===== src/rtl/insn_encoder.sv =====
// rtl/insn_encoder.sv - encodes A64 instruction requests into words and buffers them with sequential addresses
module insn_encoder #(
    parameter int          FIFO_DEPTH = 4,
    parameter int          ADDR_W     = 8,
    parameter int unsigned BASE_ADDR  = 0
) (
    input  logic              clk,
    input  logic              rst,
    input  logic              req_valid,
    output logic              req_ready,
    input  logic [3:0]        req_op,
    input  logic [4:0]        req_rd,
    input  logic [4:0]        req_rn,
    input  logic [4:0]        req_rm,
    input  logic [25:0]       req_imm,
    input  logic [1:0]        req_shift,
    output logic              out_valid,
    input  logic              out_ready,
    output logic [31:0]       out_word,
    output logic [ADDR_W-1:0] out_addr,
    output logic              busy,
    output logic              err_illegal
);
    localparam int PTR_W = $clog2(FIFO_DEPTH);
    localparam int CNT_W = PTR_W + 1;

    localparam logic [3:0] OP_HLT     = 4'd0;
    localparam logic [3:0] OP_CBZ     = 4'd1;
    localparam logic [3:0] OP_B       = 4'd2;
    localparam logic [3:0] OP_MOVZ    = 4'd3;
    localparam logic [3:0] OP_ADDI    = 4'd4;
    localparam logic [3:0] OP_SUBI    = 4'd5;
    localparam logic [3:0] OP_CMP     = 4'd6;
    localparam logic [3:0] OP_DECLOOP = 4'd7;

    typedef enum logic {IDLE, EMIT} stateType;

    stateType          state;
    logic [1:0]        wordIdx;
    logic [3:0]        capOp;
    logic [4:0]        capRd;
    logic [4:0]        capRn;
    logic [4:0]        capRm;
    logic [25:0]       capImm;
    logic [1:0]        capShift;

    logic [31:0]       fifoMem [FIFO_DEPTH];
    logic [PTR_W-1:0]  wrPtr;
    logic [PTR_W-1:0]  rdPtr;
    logic [CNT_W-1:0]  fifoCount;
    logic [ADDR_W-1:0] addrReg;
    logic              errReg;

    logic              accept;
    logic              illegal;
    logic              push;
    logic              pop;
    logic              lastWord;
    logic [31:0]       encWord;

    assign req_ready   = (state == IDLE) && !rst;
    assign accept      = req_valid && req_ready;
    assign illegal     = req_op[3];
    // A pop in the same cycle does not free a slot for the push.
    assign push        = (state == EMIT) && (fifoCount < CNT_W'(FIFO_DEPTH));
    assign pop         = out_valid && out_ready;
    assign lastWord    = (capOp == OP_DECLOOP) ? (wordIdx == 2'd2) : 1'b1;

    assign out_valid   = (fifoCount != '0);
    assign out_word    = fifoMem[rdPtr];
    assign out_addr    = addrReg;
    assign busy        = (state != IDLE) || (fifoCount != '0);
    assign err_illegal = errReg;

    always_comb begin
        encWord = '0;
        case (capOp)
            OP_HLT:  encWord = 32'hD440_0000 | {11'b0, capImm[15:0], 5'b0};
            OP_CBZ:  encWord = 32'hB400_0000 | {8'b0, capImm[18:0], capRd};
            OP_B:    encWord = 32'h1400_0000 | {6'b0, capImm};
            OP_MOVZ: encWord = 32'hD280_0000 | {9'b0, capShift, capImm[15:0], capRd};
            OP_ADDI: encWord = 32'h9100_0000 | {9'b0, capShift[0], capImm[11:0], capRn, capRd};
            OP_SUBI: encWord = 32'hD100_0000 | {9'b0, capShift[0], capImm[11:0], capRn, capRd};
            OP_CMP:  encWord = 32'hEB00_001F | {11'b0, capRm, capImm[5:0], capRn, 5'b0};
            OP_DECLOOP: begin
                // SUBI rd,rd,#1 ; CBZ rd,+2 ; B back to the loop target
                case (wordIdx)
                    2'd0:    encWord = 32'hD100_0000 | {10'b0, 12'd1, capRd, capRd};
                    2'd1:    encWord = 32'hB400_0000 | {8'b0, 19'd2, capRd};
                    default: encWord = 32'h1400_0000 | {6'b0, capImm - 26'd2};
                endcase
            end
            default: encWord = '0;
        endcase
    end

    always_ff @(posedge clk) begin
        if (push && !rst) begin
            fifoMem[wrPtr] <= encWord;
        end
    end

    always_ff @(posedge clk) begin
        if (rst) begin
            state     <= IDLE;
            wordIdx   <= '0;
            capOp     <= '0;
            capRd     <= '0;
            capRn     <= '0;
            capRm     <= '0;
            capImm    <= '0;
            capShift  <= '0;
            wrPtr     <= '0;
            rdPtr     <= '0;
            fifoCount <= '0;
            addrReg   <= ADDR_W'(BASE_ADDR);
            errReg    <= 1'b0;
        end else begin
            errReg <= accept && illegal;
            case (state)
                IDLE: begin
                    if (accept && !illegal) begin
                        capOp    <= req_op;
                        capRd    <= req_rd;
                        capRn    <= req_rn;
                        capRm    <= req_rm;
                        capImm   <= req_imm;
                        capShift <= req_shift;
                        wordIdx  <= '0;
                        state    <= EMIT;
                    end
                end
                EMIT: begin
                    if (push) begin
                        if (lastWord) begin
                            state <= IDLE;
                        end else begin
                            wordIdx <= wordIdx + 2'd1;
                        end
                    end
                end
                default: state <= IDLE;
            endcase

            if (push) begin
                wrPtr <= wrPtr + 1'b1;
            end
            if (pop) begin
                rdPtr   <= rdPtr + 1'b1;
                addrReg <= addrReg + 1'b1;
            end
            if (push && !pop) begin
                fifoCount <= fifoCount + 1'b1;
            end else if (pop && !push) begin
                fifoCount <= fifoCount - 1'b1;
            end
        end
    end
endmodule


===== config.mk =====
export PLATFORM = ihp-sg13g2
export DESIGN_NAME = insn_encoder
export DESIGN_NICKNAME = d
export VERILOG_FILES = /design/src/rtl/insn_encoder.sv
export SDC_FILE = /design/constraint.sdc
export NUM_CORES = 1
export LEC_CHECK = 0
export BUFFER_PORTS_ARGS = -buffer_cell sg13g2_buf_2
export CORE_ASPECT_RATIO = 1.5
export CORE_MARGIN = 20
export CORE_UTILIZATION = 25
export CTS_CLUSTER_SIZE = 5
export DETAILED_ROUTE_END_ITERATION = 8
export PLACE_DENSITY = 0.4
export SLEW_MARGIN = 20
export SYNTH_ARGS = -nofsm -noshare
export SYNTH_HDL_FRONTEND = slang
export SYNTH_SLANG_ARGS = --single-unit

===== constraint.sdc =====
create_clock -name clk -period 1.8 [get_ports clk]
set_input_delay 0.27 -clock clk [delete_from_list [all_inputs] [get_ports clk]]
set_output_delay 0.27 -clock clk [all_outputs]
set_load 0.03 [all_outputs]

## Yosys cells after proc, flatten, opt, wreduce, memory -nomap -nowiden

Memories as Yosys holds them, arrays and structs flattened. A register that Yosys moved wholly into a read port is not among the register bits.
Index checks and enable logic that the tools add are counted.

| word-level totals | value |
|---|---|
| input bits | 51 |
| register bits after elaboration | 66 |
| logic and storage cells | 72 |
| memories kept | 1 |
| RAM bits | 128 |
| output and inout port bits | 44 |

| cells by class | value |
|---|---|
| reduce and logical (&&, ||, !) cells | 20 |
| order comparisons | 1 |
| equal/unequal tests | 12 |
| bitwise logic cells | 1 |
| $add $sub $neg | 7 |
| multiplexer cells | 17 |

Memory list:

| name | depth | width | read ports | clocked after memory_dff | wr ports | line | source |
|---|---|---|---|---|---|---|---|
| fifoMem | 4 | 32 | 1 | 1 | 1 | 47 | `logic [31:0] fifoMem [FIFO_DEPTH];` |

Operator list:

| operator | number |
|---|---|
| $pmux W32 S8 | 1 |
| $pmux W32 S2 | 1 |
| $sub A26 B2 Y26 const B | 1 |
| $eq A4 B3 Y1 const B | 4 |
| $mux W2 | 5 |
| $logic_and A1 B1 Y1 | 9 |
| $add A8 B1 Y8 const B | 1 |
| $eq A4 B2 Y1 const B | 2 |
| $add A2 B1 Y2 const B | 3 |
| $mux W1 | 6 |
| $mux W3 | 2 |
| $eq A4 B1 Y1 const B | 1 |
| $logic_not A1 Y1 | 4 |
| $logic_not A4 Y1 | 1 |
| $ne A2 B1 Y1 const B | 2 |
| $pmux W2 S2 | 1 |
| $add A3 B1 Y3 const B | 1 |
| $lt A3 B3 Y1 const B | 1 |
| $reduce_and A3 Y1 | 1 |
| $reduce_bool A3 Y1 | 1 |
| $sub A3 B1 Y3 const B | 1 |
| $eq A2 B1 Y1 const B | 1 |
| $eq A2 B2 Y1 const B | 1 |
| $logic_not A2 Y1 | 1 |
| 6 further kinds | 6 |

## Logic depth before layout (Yosys ltp)

Gate-level depths: netlist of the first run.

| depth | value |
|---|---|
| depth after elaboration | 6 |
| mapped depth | 9 |
| depth with buffers taken out | 5 |

## Worst setup path before layout of the first run

OpenSTA, ideal clock, no wires.

| timing path | value |
|---|---|
| kind | register to register |
| start point | register capImm[5] |
| end point | memory fifoMem[0][21] |
| required time | 1.670 ns |
| path slack | 0.396 ns |
| data arrival time | 1.274 ns |
| buffers on the path | 2 |
| setup time | 0.130 ns |
| clock period less this slack | 1.404 ns |
| stages on the path, launching flop included | 8 |
| cell sequence | dfrbpq_1 -> buf_16 -> or4_1 -> buf_4 -> nor4_2 -> nand4_1 -> a221oi_1 -> a21oi_1 |

| on the way | value |
|---|---|
| cells in the longest elaborated chain, start to end | 3 |

RTL lines:

| element | line | source |
|---|---|---|
| start: declaration | 44 | `logic [25:0] capImm;` |
| start signal: assignment | 127 | `capImm <= req_imm;` |
| $sub A26 B2 Y26 | 90 | `default: encWord = 32'h1400_0000 \| {6'b0, capImm - 26'd2};` |
| $pmux W32 S2 | 87 | `case (wordIdx)` |
| $pmux W32 S8 | 77 | `case (capOp)` |
| end: declaration | 47 |  |

Every way passes these cells.

## Final worst setup path of the first run

| timing path | value |
|---|---|
| start point | register capImm[6] |
| end point | memory fifoMem[3][20] |

The elaborated chain is that of the path after synthesis.

==> results, run 1 <==
- The most used standard cell by instance count after synthesis is sg13g2_nand2_1.
- On the final layout, the worst clock skew is 0.00580 ns.
- The critical path ends at fifoMem[3][20].
- The switching share of power is 0.172.
- Data arrives at the worst endpoint at 1.81 ns.
- The timing startpoint of the critical path is capImm[6].
- The starting density of the core is 0.255.
- After routing, the total negative slack on setup checks comes to 0 ns.
- The internal power of the cells totals 10.4 mW.
- The most frequently used flop master after synthesis is sg13g2_dfrbpq_1.
- Summing every instance area after synthesis gives 18700 sq um.
- The x dimension of the die is 263 um.
- VDD sags by at most 10400 uV.
- Counting every sink on the clock net gives 196.
- The combinational share of power is 0.067.
- After detailed routing, the average wire length per cell comes to 30.8 um.
- After synthesis, the netlist uses 35 different library cells.
- The final-layout worst hold slack is 0.138 ns.
- The count of nets left with antenna violations once routing finished came out at 0.
- The startpoint class of the critical path is a flop.
- The congestion estimate from routability-driven global placement came to 0.507.
- For the worst flop-to-flop path, the logic depth is 5.
- Setup repair after global routing left no endpoint under its margin.
- The via count of the first global-routing pass is 9191.
- The average vias per placed instance is 5.85.
- The standard cell core area is 73200 sq um.
- In this run the critical register-to-register path is launched from capImm[6].
- The wire length of the first global-routing pass is 68600 um.
- The aggregate global routing overflow is 0.
- The count of cells resized by post-cts repair is 0.
- The count of TritonRoute iterations in the first routing pass is 5.
- For the pin with the worst max-slew slack, the measured transition is 0.419 ns.
- Entering global routing, the biggest net connects 17 pins.
- The run finished, with violations left.
- The clock passes through at most 3 buffers.
- The clock latency of the later-clocked register in the worst-skew pair is 0.30 ns.
- The worst path needs 1.65 ns of the cycle, external delays included.
- The detailed router placed 8719 vias in this run.
- Setup violations remaining at the end of the flow were counted as 0.
- The worst register-to-register path has a setup slack of 0.15 ns.
- The synthesized area per cell is 17.0 sq um.
- Sorting the synthesized cells by area gives the leading types as sg13g2_dfrbpq_1, sg13g2_nand2_1, sg13g2_mux4_1, sg13g2_o21ai_1, sg13g2_a21oi_1.
- The estimated wirelength of the detail-placed design is 36800 um.
- For this design the total switching power over the nets is 2.16 mW.
- The total count of hold-check failures in the final report came to 0.
- The final cycle utilization of the critical path is 0.915.
- The worst register-to-register path ends at fifoMem[3][20].
- The required time of the worst setup path is 1.96 ns.
- The clock slew at the register clock pins of the worst setup and hold paths is 0.03 ns.
- The top fanout value on the critical path is 7.
- The die covers 98600 sq um.
- The die extent in y is 375 um.
- The worst hold-check path type is input port to flop.
- Of the total power, the clock network draws 0.440.
- The H-tree was split into 5 levels.
- Of the cells placed in the final design, the portion with a size suffix greater than 1 is 0.112.
- Headroom to the max-slew limit came out at 0.833.
- The clock tree root driver cell is sg13g2_buf_16.
- Of the post-synthesis cell area, the dominant cell type holds 0.514.
- The number of hold buffers added after CTS was 0.
- The critical path is of the flop to flop type.
- 95 I/O pins were placed.
- After layout, the design draws a total of 12.6 mW.
- The net count of the finished layout is 1540.
- Of the total power, registers draw 0.493.
- The first routing iteration left 462 violations.
- In the routed design, unresolved DRC markers number 0.
- For this run, the register share of the synthesized area comes to 0.514.
- The leakage power figure is 3220 nW.
- The layout overhead on the synthesized area is 26.0%.
- TritonCTS built the clock tree.
- Counting flops and latches in the post-synthesis netlist gives 196.
- Buffers placed on the I/O ports in this run total 94.
- The endpoint type of the worst setup path is a flop.
- TritonCTS created 49 clock buffers.
- The max-slew violation total from the final report was 0.
- The biggest area contributor in the post-synthesis netlist is sg13g2_dfrbpq_1.
- Synthesis produced 1098 cells.
- The checks that failed: max-fanout violations.
- The synthesis warning total is 1.
- Across every metal layer, demand over resource in global routing totals 0.0623.
- The tool flagged a number of max-cap violations equal to 0.
- The max-fanout violation count was 1.
- Summed over all layers, the routed wires come to 45900 um.
- In this run the power density over the cells is 536 nW/um^2.
- Post-CTS timing repair inserted 0 buffers for setup.
- The instance area at placement is 21300 sq um.
- The number of antenna violations at the first check in global routing was 0.
- Across the placement rows, the number of tap cells is 0.
- The number of diodes is 0.
- The row count is 87.
- After synthesis, the most frequently instantiated cells are sg13g2_nand2_1, sg13g2_dfrbpq_1, sg13g2_o21ai_1, sg13g2_a21oi_1, sg13g2_buf_1.
- The upper clock frequency limit is 607 MHz.
- The area of all placed cells without fillers is 23500 sq um.
metrics by stage:
stage	std cells	setup WS [ns]	utilization
final	1491	0.153	0.321
after global routing	1491	0.00883	0.321
after CTS	1491	0.125	0.321
after detailed placement	1438	0.156	0.290
after global placement	1438	0.185	0.290
after floorplan	1293	0.396	-
state kept, by name, indices dropped and copies added, names as in the netlist, named ones only:
register / cells
fifoMem: 128
capImm: 26
out_addr: 8
capRd: 5
capRm: 5
capRn: 5
capOp: 4
fifoCount: 3
capShift: 2
rdPtr: 2
wordIdx: 2
wrPtr: 2
err_illegal: 1
state: 1
metal layers:
layer / share of wire / track usage / wire length [um] / vias to the layer above
Metal3: 0.44 / 0.0978 / 20000 / 184
Metal1: - / - / - / 4602
Metal4: 0.032 / 0.000909 / 1470 / 4
Metal2: 0.53 / 0.156 / 24400 / 3929
Metal5: 0.00057 / 0 / 26 / -
worst min path at each step:
stage          slack [ns]           start              to  cells after the start
3_3_place_gp         0.27   fifoMem[3][2]   fifoMem[3][2]                      2
3_5_place_dp         0.28  fifoMem[0][27]  fifoMem[0][27]                      2
5_1_grt               0.1      req_imm[0]       capImm[0]                      3
6_report             0.14      req_imm[0]       capImm[0]                      3
2_1_floorplan        0.26   fifoMem[1][0]   fifoMem[1][0]                      2
4_1_cts              0.09      req_imm[0]       capImm[0]                      3
worst max-delay path, cell delays in order (launching register included):
cell,delay (ns)
sg13g2_dfrbpq_1,0.22
sg13g2_or4_1,0.30
sg13g2_or4_1,0.34
sg13g2_or4_1,0.22
sg13g2_a221oi_1,0.31
sg13g2_a21oi_1,0.12
power groups by stage:
stage | Combinational, mW | Sequential, mW | Clock (mW)
2_1_floorplan | 0.596 | 6.22 | 0
3_3_place_gp | 0.855 | 6.26 | 0
3_5_place_dp | 0.856 | 6.26 | 0
4_1_cts | 0.859 | 6.22 | 5.66
5_1_grt | 0.935 | 6.23 | 5.84
6_report | 0.847 | 6.21 | 5.56
kinds of logic after synthesis:
kind of cell | share of synthesized area
buf+inv | 0.0558
other cells | 0.000389
simple gates | 0.199
flops | 0.514
compound gates | 0.135
xor+xnor | 0.0124
mux | 0.0838
area by class of cell:
type | count | area (sq um)
sequential | 196 | 9600
tie | 196 | 1420
multi-input combinational | 769 | 8020
fill | 4859 | 49700
clock inverter | 4 | 21.8
clock buffer | 49 | 2220
inverter | 17 | 92.5
timing repair buffer | 260 | 2140
layout by cell type (no fill, tap or decap), types with 6 or more instances in the layout:
| master | n |
|---|---|
| sg13g2_a21oi_1 | 102 |
| sg13g2_nand2_1 | 206 |
| sg13g2_mux4_1 | 32 |
| sg13g2_tiehi | 196 |
| sg13g2_nor2_1 | 72 |
| sg13g2_nor2b_1 | 19 |
| sg13g2_xor2_1 | 9 |
| sg13g2_nand3_1 | 33 |
| sg13g2_nor4_1 | 8 |
| sg13g2_nand2b_1 | 11 |
| sg13g2_a21o_1 | 7 |
| sg13g2_and2_1 | 14 |
| sg13g2_a221oi_1 | 19 |
| sg13g2_o21ai_1 | 112 |
| sg13g2_nor3_1 | 22 |
| sg13g2_buf_1 | 145 |
| sg13g2_nand3b_1 | 7 |
| sg13g2_inv_1 | 21 |
| sg13g2_or3_1 | 6 |
| sg13g2_xnor2_1 | 7 |
| sg13g2_or4_1 | 7 |
| sg13g2_buf_2 | 110 |
| sg13g2_buf_16 | 49 |
| sg13g2_nand4_1 | 12 |
| sg13g2_mux2_1 | 19 |
| sg13g2_or2_1 | 13 |
| sg13g2_dfrbpq_1 | 196 |
| sg13g2_a22oi_1 | 19 |
No activity file was read; power rests on OpenSTA's default activity.
==> inputs of run 2 (changes only) <==
--- a/config.mk
+++ b/config.mk
@@ -5,7 +5,7 @@
 export SDC_FILE = /design/constraint.sdc
 export NUM_CORES = 1
 export LEC_CHECK = 0
-export BUFFER_PORTS_ARGS = -buffer_cell sg13g2_buf_2
+export BUFFER_PORTS_ARGS = -buffer_cell sg13g2_buf_1
 export CORE_ASPECT_RATIO = 1.5
 export CORE_MARGIN = 20
 export CORE_UTILIZATION = 25
==> results, run 2 (synthesized netlist as in run 1, its figures left out) <==
- The flow ran to the end, but the final reports show violations.
- The checks that failed: max-fanout violations.
- Setup slack closes at 0.185 ns.
- Subtracting the final worst setup slack from the clock period gives 1.62 ns.
- The die outline area is 98600 sq um.
- In the finished design, the share of the clock period the worst path needs comes to 0.897.
- The count of TritonRoute iterations in the first routing pass is 4.
- The estimated wirelength of the detail-placed design is 36600 um.
- In this run the critical register-to-register path is launched from capImm[6].
- Setup repair after global routing left no endpoint under its margin.
- The number of antenna violations at the first check in global routing is 0.
- STA classifies the critical path endpoint as a flop.
- The startpoint identified for the worst hold timing path is req_imm[0].
- At the end of the flow the core is filled with cells to 0.319.
- In the global route stage, overall resource usage came out at 0.0617.
- The well-tap cell count is 0.
- The number of antenna diodes in the final layout is 0.
- The via count of the first global-routing pass came to 9049.
- The x dimension of the die is 263 um.
- The timing startpoint of the critical path is capImm[6].
- Setup violations remaining at the end of the flow were counted as 0.
- The max-slew violation total from the final report came to 0.
- The non-filler instance count after layout is 1488.
- The total wire length is 45600 um.
- Clock latency on the worst-skew pair, taken at its later pin, is 0.31 ns.
- The number of buffers on the longest clock path is 3.
- Of the cells placed in the final design, the portion with a size suffix greater than 1 is 0.0585.
- After the first detailed-routing iteration, the DRC count stood at 360.
- Setup total negative slack on the finished layout was measured at 0 ns.
- The number of levels the H-tree was split into is 5.
- At the end of routability-driven placement, the weighted congestion stood at 0.520.
- The upper clock frequency limit is 619 MHz.
- The library cells used most frequently in the layout, excluding fill and tap cells, are sg13g2_buf_1, sg13g2_nand2_1, sg13g2_tiehi.
- The worst pin sits at a relative slew slack of 0.827.
- The actual transition at the worst max-transition pin is 0.433 ns.
- The analysis attributes to cell leakage a power of 3210 nW.
- The top fanout value on the critical path is 6.
- After detailed placement, the total cell area comes to 21100 sq um.
- The number of fillers in the final layout is 4914.
- After detailed routing, the number of remaining DRC violations is 0.
- The I/O pin count is 95.
- Port buffering added 94 buffers.
- IR analysis of the VDD net gives a maximum drop of 22500 uV.
- The classification of the worst setup path is flop to flop.
- The tool flagged a number of max-cap violations equal to 0.
- The data arrival time of the critical path is 1.79 ns.
- The placed instance count is 1435.
- The clock tree root driver cell is sg13g2_buf_16.
- STA puts the critical path data required time at 1.98 ns.
- The worst setup path is launched from a flop.
- TritonCTS built the clock tree.
- The total count of hold-check failures in the final report came to 0.
- The core region is 73200 sq um.
- After floorplanning, the core was divided into 87 placement rows.
- The final layout contains 1537 nets.
- The signal on the critical path passes through or4_1 > buf_1 > nor4_1 > o21ai_1 > a221oi_1 > buf_1 > a21oi_1.
- fifoMem holds more flip-flops than any other register.
- The aggregate global routing overflow is 0.
- The register with the most flip-flops in the layout has 128 of them.
- Entering global routing, the biggest net connects 17 pins.
- The finished cells cover 23400 sq um.
- The slowest library cell on the worst path is sg13g2_a221oi_1.
- From synthesis to final layout, the design area changed by 25.2%.
- Detailed routing placed a total of 19500 um of wire on Metal3.
- The number of CTS-inserted buffers is 49.
- Dividing total power by cell area gives a power density of 538 nW/um^2.
- The worst hold-check path type is input port to flop.
- The die extent in y is 375 um.
- The clock slew at the register clock pins of the worst setup and hold paths is 0.02 ns.
- The count of nets left with antenna violations after detail routing is 0.
- The starting density of the core is 0.255.
- The post-detailed-route wirelength per cell is 30.6 um.
- The detailed router placed 8735 vias in this run.
- The most common cell after layout, fill and taps aside is sg13g2_buf_1.
- Across the routed clock network, the largest skew measured is 0.0168 ns.
- The number of clock sinks seen by CTS is 196.
- Summed over all nets, wire length on Metal4 after detailed routing comes to 1710 um.
- At the placement stage, the worst setup path has a slack of 0.0971 ns.
- The routed length on Metal2 is 24300 um.
- The delay of the slowest cell on the worst path is 0.32 ns.
- The max-fanout violation count is 1.
- The most numerous cell on the critical path is sg13g2_buf_1.
- The wire length of the first global-routing pass is 67600 um.
- The average vias per placed instance is 5.87.
==> run 2: changes by cell type in the layout (fill, tap and decap cells not counted) <==
cell | before | now
sg13g2_buf_1 | 145 | 223
sg13g2_dfrbpq_2 | 0 | 1
sg13g2_buf_2 | 110 | 24
sg13g2_dfrbpq_1 | 196 | 195
sg13g2_buf_4 | 3 | 8
==> run 2: path summary, 6_finish.rpt <==
check / slack, ns / to / depth (start not counted)
worst max-delay path: 0.18 / fifoMem[0][12] / 7
worst min-delay path: 0.14 / capImm[0] / 3
worst max register to register: 0.18 / fifoMem[0][12] / 7
worst min register to register: 0.28 / fifoMem[1][29] / 2
==> run 2: critical path, delay by kind of cell (launching register included) <==
family	cells	cell delay, ns
DFF	1	0.22
and+or+nand+nor	2	0.44
AOI/OAI and AO/OA	3	0.49
buffers and inverters	2	0.34
==> run 2: what timing repair did <==
item | in CTS | in global routing
endpoints found under the setup margin | 0 | 9
setup buffers | 0 | 0
resized for setup | 0 | 2
hold buffers | 0 | 0
==> run 2: routing by layer <==
| layer | part of all wire | global-route usage |
|---|---|---|
| Metal3 | 0.43 | 0.0945 |
| Metal5 | 0.00015 | 0 |
| Metal2 | 0.53 | 0.155 |
| Metal4 | 0.038 | 0.00329 |
==> run 2: final cells by class <==
cell class	count	area, sq um	area share
inverters	17	92.5	0.00396
repair buffers	257	2000	0.0855
clock inverters	4	21.8	0.000931
flip-flops and latches	196	9600	0.411
multi-input cells	769	8020	0.343
tie cells	196	1420	0.0608
clock buffers	49	2220	0.0951
==> run 2: power breakdown <==
group / switching (mW) / internal [mW] / total, mW
registers: 0.0780 / 6.14 / 6.22
clock network: 1.59 / 3.95 / 5.54
logic: 0.481 / 0.327 / 0.808
total: 2.15 / 10.4 / 12.6
==> run 2: stage by stage <==
| stage | power, mW | hold WS, ns |
|---|---|---|
| after global routing | 13.0 | 0.0612 |
| final | 12.6 | 0.140 |
| after CTS | 12.7 | 0.0823 |
| after floorplan | 6.82 | 0.262 |
| after global placement | 7.08 | 0.271 |
| after detailed placement | 7.08 | 0.275 |
==> inputs of run 3 (changes only) <==
--- a/config.mk
+++ b/config.mk
@@ -8,10 +8,10 @@
 export BUFFER_PORTS_ARGS = -buffer_cell sg13g2_buf_1
 export CORE_ASPECT_RATIO = 1.5
 export CORE_MARGIN = 20
-export CORE_UTILIZATION = 25
+export CORE_UTILIZATION = 60
 export CTS_CLUSTER_SIZE = 5
 export DETAILED_ROUTE_END_ITERATION = 8
-export PLACE_DENSITY = 0.4
+export PLACE_DENSITY = 0.83
 export SLEW_MARGIN = 20
 export SYNTH_ARGS = -nofsm -noshare
 export SYNTH_HDL_FRONTEND = slang
==> results, run 3 (synthesized netlist as in run 1, its figures left out) <==
- The flow ran to the end, but the final reports show violations.
- After routing the design area is 22400 sq um.
- The die is 184 um wide.
- The number of diodes is 0.
- The number of fillers in the final layout is 1302.
- For the worst setup path, the data required time is 1.53 ns.
- The delay of the slowest cell on the worst path is 0.37 ns.
- The setup clock skew after layout is 0.00980 ns.
- The row count is 56.
- The max-slew violation total from the final report is 0.
- The via count is 9087.
- The detail route stage leaves a number of antenna-violating nets equal to 0.
- The number of antenna violations at the first check in global routing was 0.
- The wire length of the first global-routing pass is 61700 um.
- The total count of hold-check failures in the final report is 0.
- The well-tap cell count is 0.
- The post-detailed-route wirelength per cell is 26.7 um.
- The average vias per placed instance is 6.21.
- The top cell types in the final layout, fill and taps aside, are sg13g2_buf_1, sg13g2_nand2_1, sg13g2_dfrbpq_1, sg13g2_tiehi, sg13g2_o21ai_1.
- For this configuration, the core starts out at a cell density of 0.614.
- Setup slack on the worst reg-to-reg path comes out at 0.12 ns.
- The count of input and output buffers is 94.
- After global routing the overflow that remains totals 0.
- The layout overhead on the synthesized area is 20.1%.
- The top fanout value on the critical path is 8.
- For the final routed database, the setup TNS stands at 0 ns.
- The checks that failed: max-fanout violations.
- In this run the number of H-tree levels came out at 5.
- The endpoint type of the worst setup path is a primary output.
- In the final design database the tool counted 1512 nets.
- Across the run, the number of max-cap violations was 0.
- Of the cells placed in the final design, the portion with a size suffix greater than 1 is 0.0492.
- The cell family contributing the most delay on the critical path is buffers and inverters.
- For this run, the detailed router's first-pass iteration total came to 6.
- The time the worst path needs with I/O delays and setup is 1.74 ns.
- The cell sitting at the root of the clock tree is a sg13g2_buf_8.
- TritonCTS built the clock tree.
- After the first detailed-routing iteration, the DRC count stood at 582.
- For the pin with the worst max-slew slack, the measured transition is 0.462 ns.
- The clock latency of the later-clocked register in the worst-skew pair is 0.37 ns.
- The placed instance count is 1410.
- The die outline area is 47100 sq um.
- Gates resized during post-CTS repair numbered 0.
- In the global route stage, overall resource usage came out at 0.113.
- At the end of the flow the core is filled with cells to 0.738.
- Excluding fillers, the count of instances in the completed layout stands at 1463.
- The worst ir drop on vdd is 11100 uV.
- Hold repair after CTS inserted 0 buffers.
- The data arrival time of the critical path is 1.47 ns.
- The number of setup buffers added after CTS is 0.
- Counting along the longest clock path gives a buffer depth of 3.
- The routed design has 39100 um of wire.
- The library cell used most frequently in the layout, excluding fill and tap cells, is sg13g2_buf_1.
- The placed instances occupy a cell area of 20900 sq um.
- Derived from the worst setup path, the maximum achievable clock frequency is 573 MHz.
- The routability congestion estimate is 0.540.
- The number of buffers and inverters on the critical path is 2.
- Entering global routing, the biggest net connects 17 pins.
- The slowest library cell on the worst path is sg13g2_dfrbpq_1.
- The number of clock buffers added by TritonCTS is 49.
- The worst hold path belongs to the class input port to flop.
- For this block, wires on Metal2 add up to 20900 um.
- The classification of the worst setup path is flop to primary output.
- The startpoint of the lowest-slack hold path is req_rn[4].
- The largest register by flop count is fifoMem.
- The I/O pin count is 95.
- The final count of negative-setup-slack endpoints is 0.
- The flip-flop count of the largest register after layout is 128.
- The number of clock sinks seen by CTS is 196.
- The leakage power figure is 637 nW.
- Power spread over the standard cell area amounts to 490 nW/um^2.
- The number of design rule violations left after detail routing is 0.
- Summed over all nets, the half-perimeter wirelength after detailed placement is 29900 um.
- The via count of the first global-routing pass was 9077.
- The floorplan step defined a core boundary enclosing 30400 sq um.
- Setup repair after global routing could not meet its margin everywhere.
- The clock slew at the register clock pins of the worst setup and hold paths is 0.03 ns.
- STA classifies the critical path startpoint as a flop.
- The worst register-to-register path begins at capImm[4].
- The Metal4 routed wirelength is 2720 um.
- Of the available clock period, the critical path in the final layout requires 0.969.
- The floorplan step set the die height to 256 um.
- Wire segments on Metal3 add up to 15400 um in the final route.
- The design draws 11.0 mW.
- The max-fanout violation count was 1.
- The worst max-slew margin expressed relative to the limit is 0.816.
- Traced cell by cell, the critical path runs through buf_2 > mux4_1 > buf_1.
==> run 3: final cells by class <==
class | instances | area, sq um | share of cell area
clock buffers | 49 | 1500 | 0.0671
clock inverters | 4 | 21.8 | 0.000972
inverters | 17 | 92.5 | 0.00413
multi-input cells | 769 | 8020 | 0.358
flip-flops and latches | 196 | 9600 | 0.428
tie cells | 196 | 1420 | 0.0635
repair buffers | 232 | 1750 | 0.0781
==> run 3: worst register-to-register path: stages, from the launching register on <==
cell	delay, ns
sg13g2_dfrbpq_1	0.23
sg13g2_or4_1	0.33
sg13g2_or4_1	0.32
sg13g2_or4_1	0.22
sg13g2_a221oi_1	0.28
sg13g2_a21oi_1	0.14
==> run 3: per-stage QoR <==
step	worst slack (ns)	hold WS, ns
5_1_grt	-0.0344	0.0425
3_3_place_gp	0.251	0.271
6_report	0.0561	0.0678
4_1_cts	0.0129	0.0353
3_5_place_dp	0.191	0.276
2_1_floorplan	0.396	0.262
==> run 3: path summary, 6_finish.rpt <==
| kind | end | depth (start not counted) |
|---|---|---|
| worst max register to register | fifoMem[1][20] | 5 |
| worst min register to register | fifoMem[3][28] | 2 |
| worst max-delay path | out_word[3] | 3 |
| worst min-delay path | capRn[4] | 3 |
==> run 3: layer usage <==
layer	share of wire	GRT usage	vias up
Metal1	-	-	4547
Metal2	0.54	0.311	4111
Metal3	0.39	0.154	421
Metal4	0.070	0.00420	8
Metal5	0.0014	0	-
==> run 3: power breakdown <==
group | switching, mW | total (mW) | internal [mW]
Combinational | 0.476 | 0.795 | 0.319
Sequential | 0.0861 | 6.22 | 6.13
Clock | 1.33 | 3.97 | 2.64
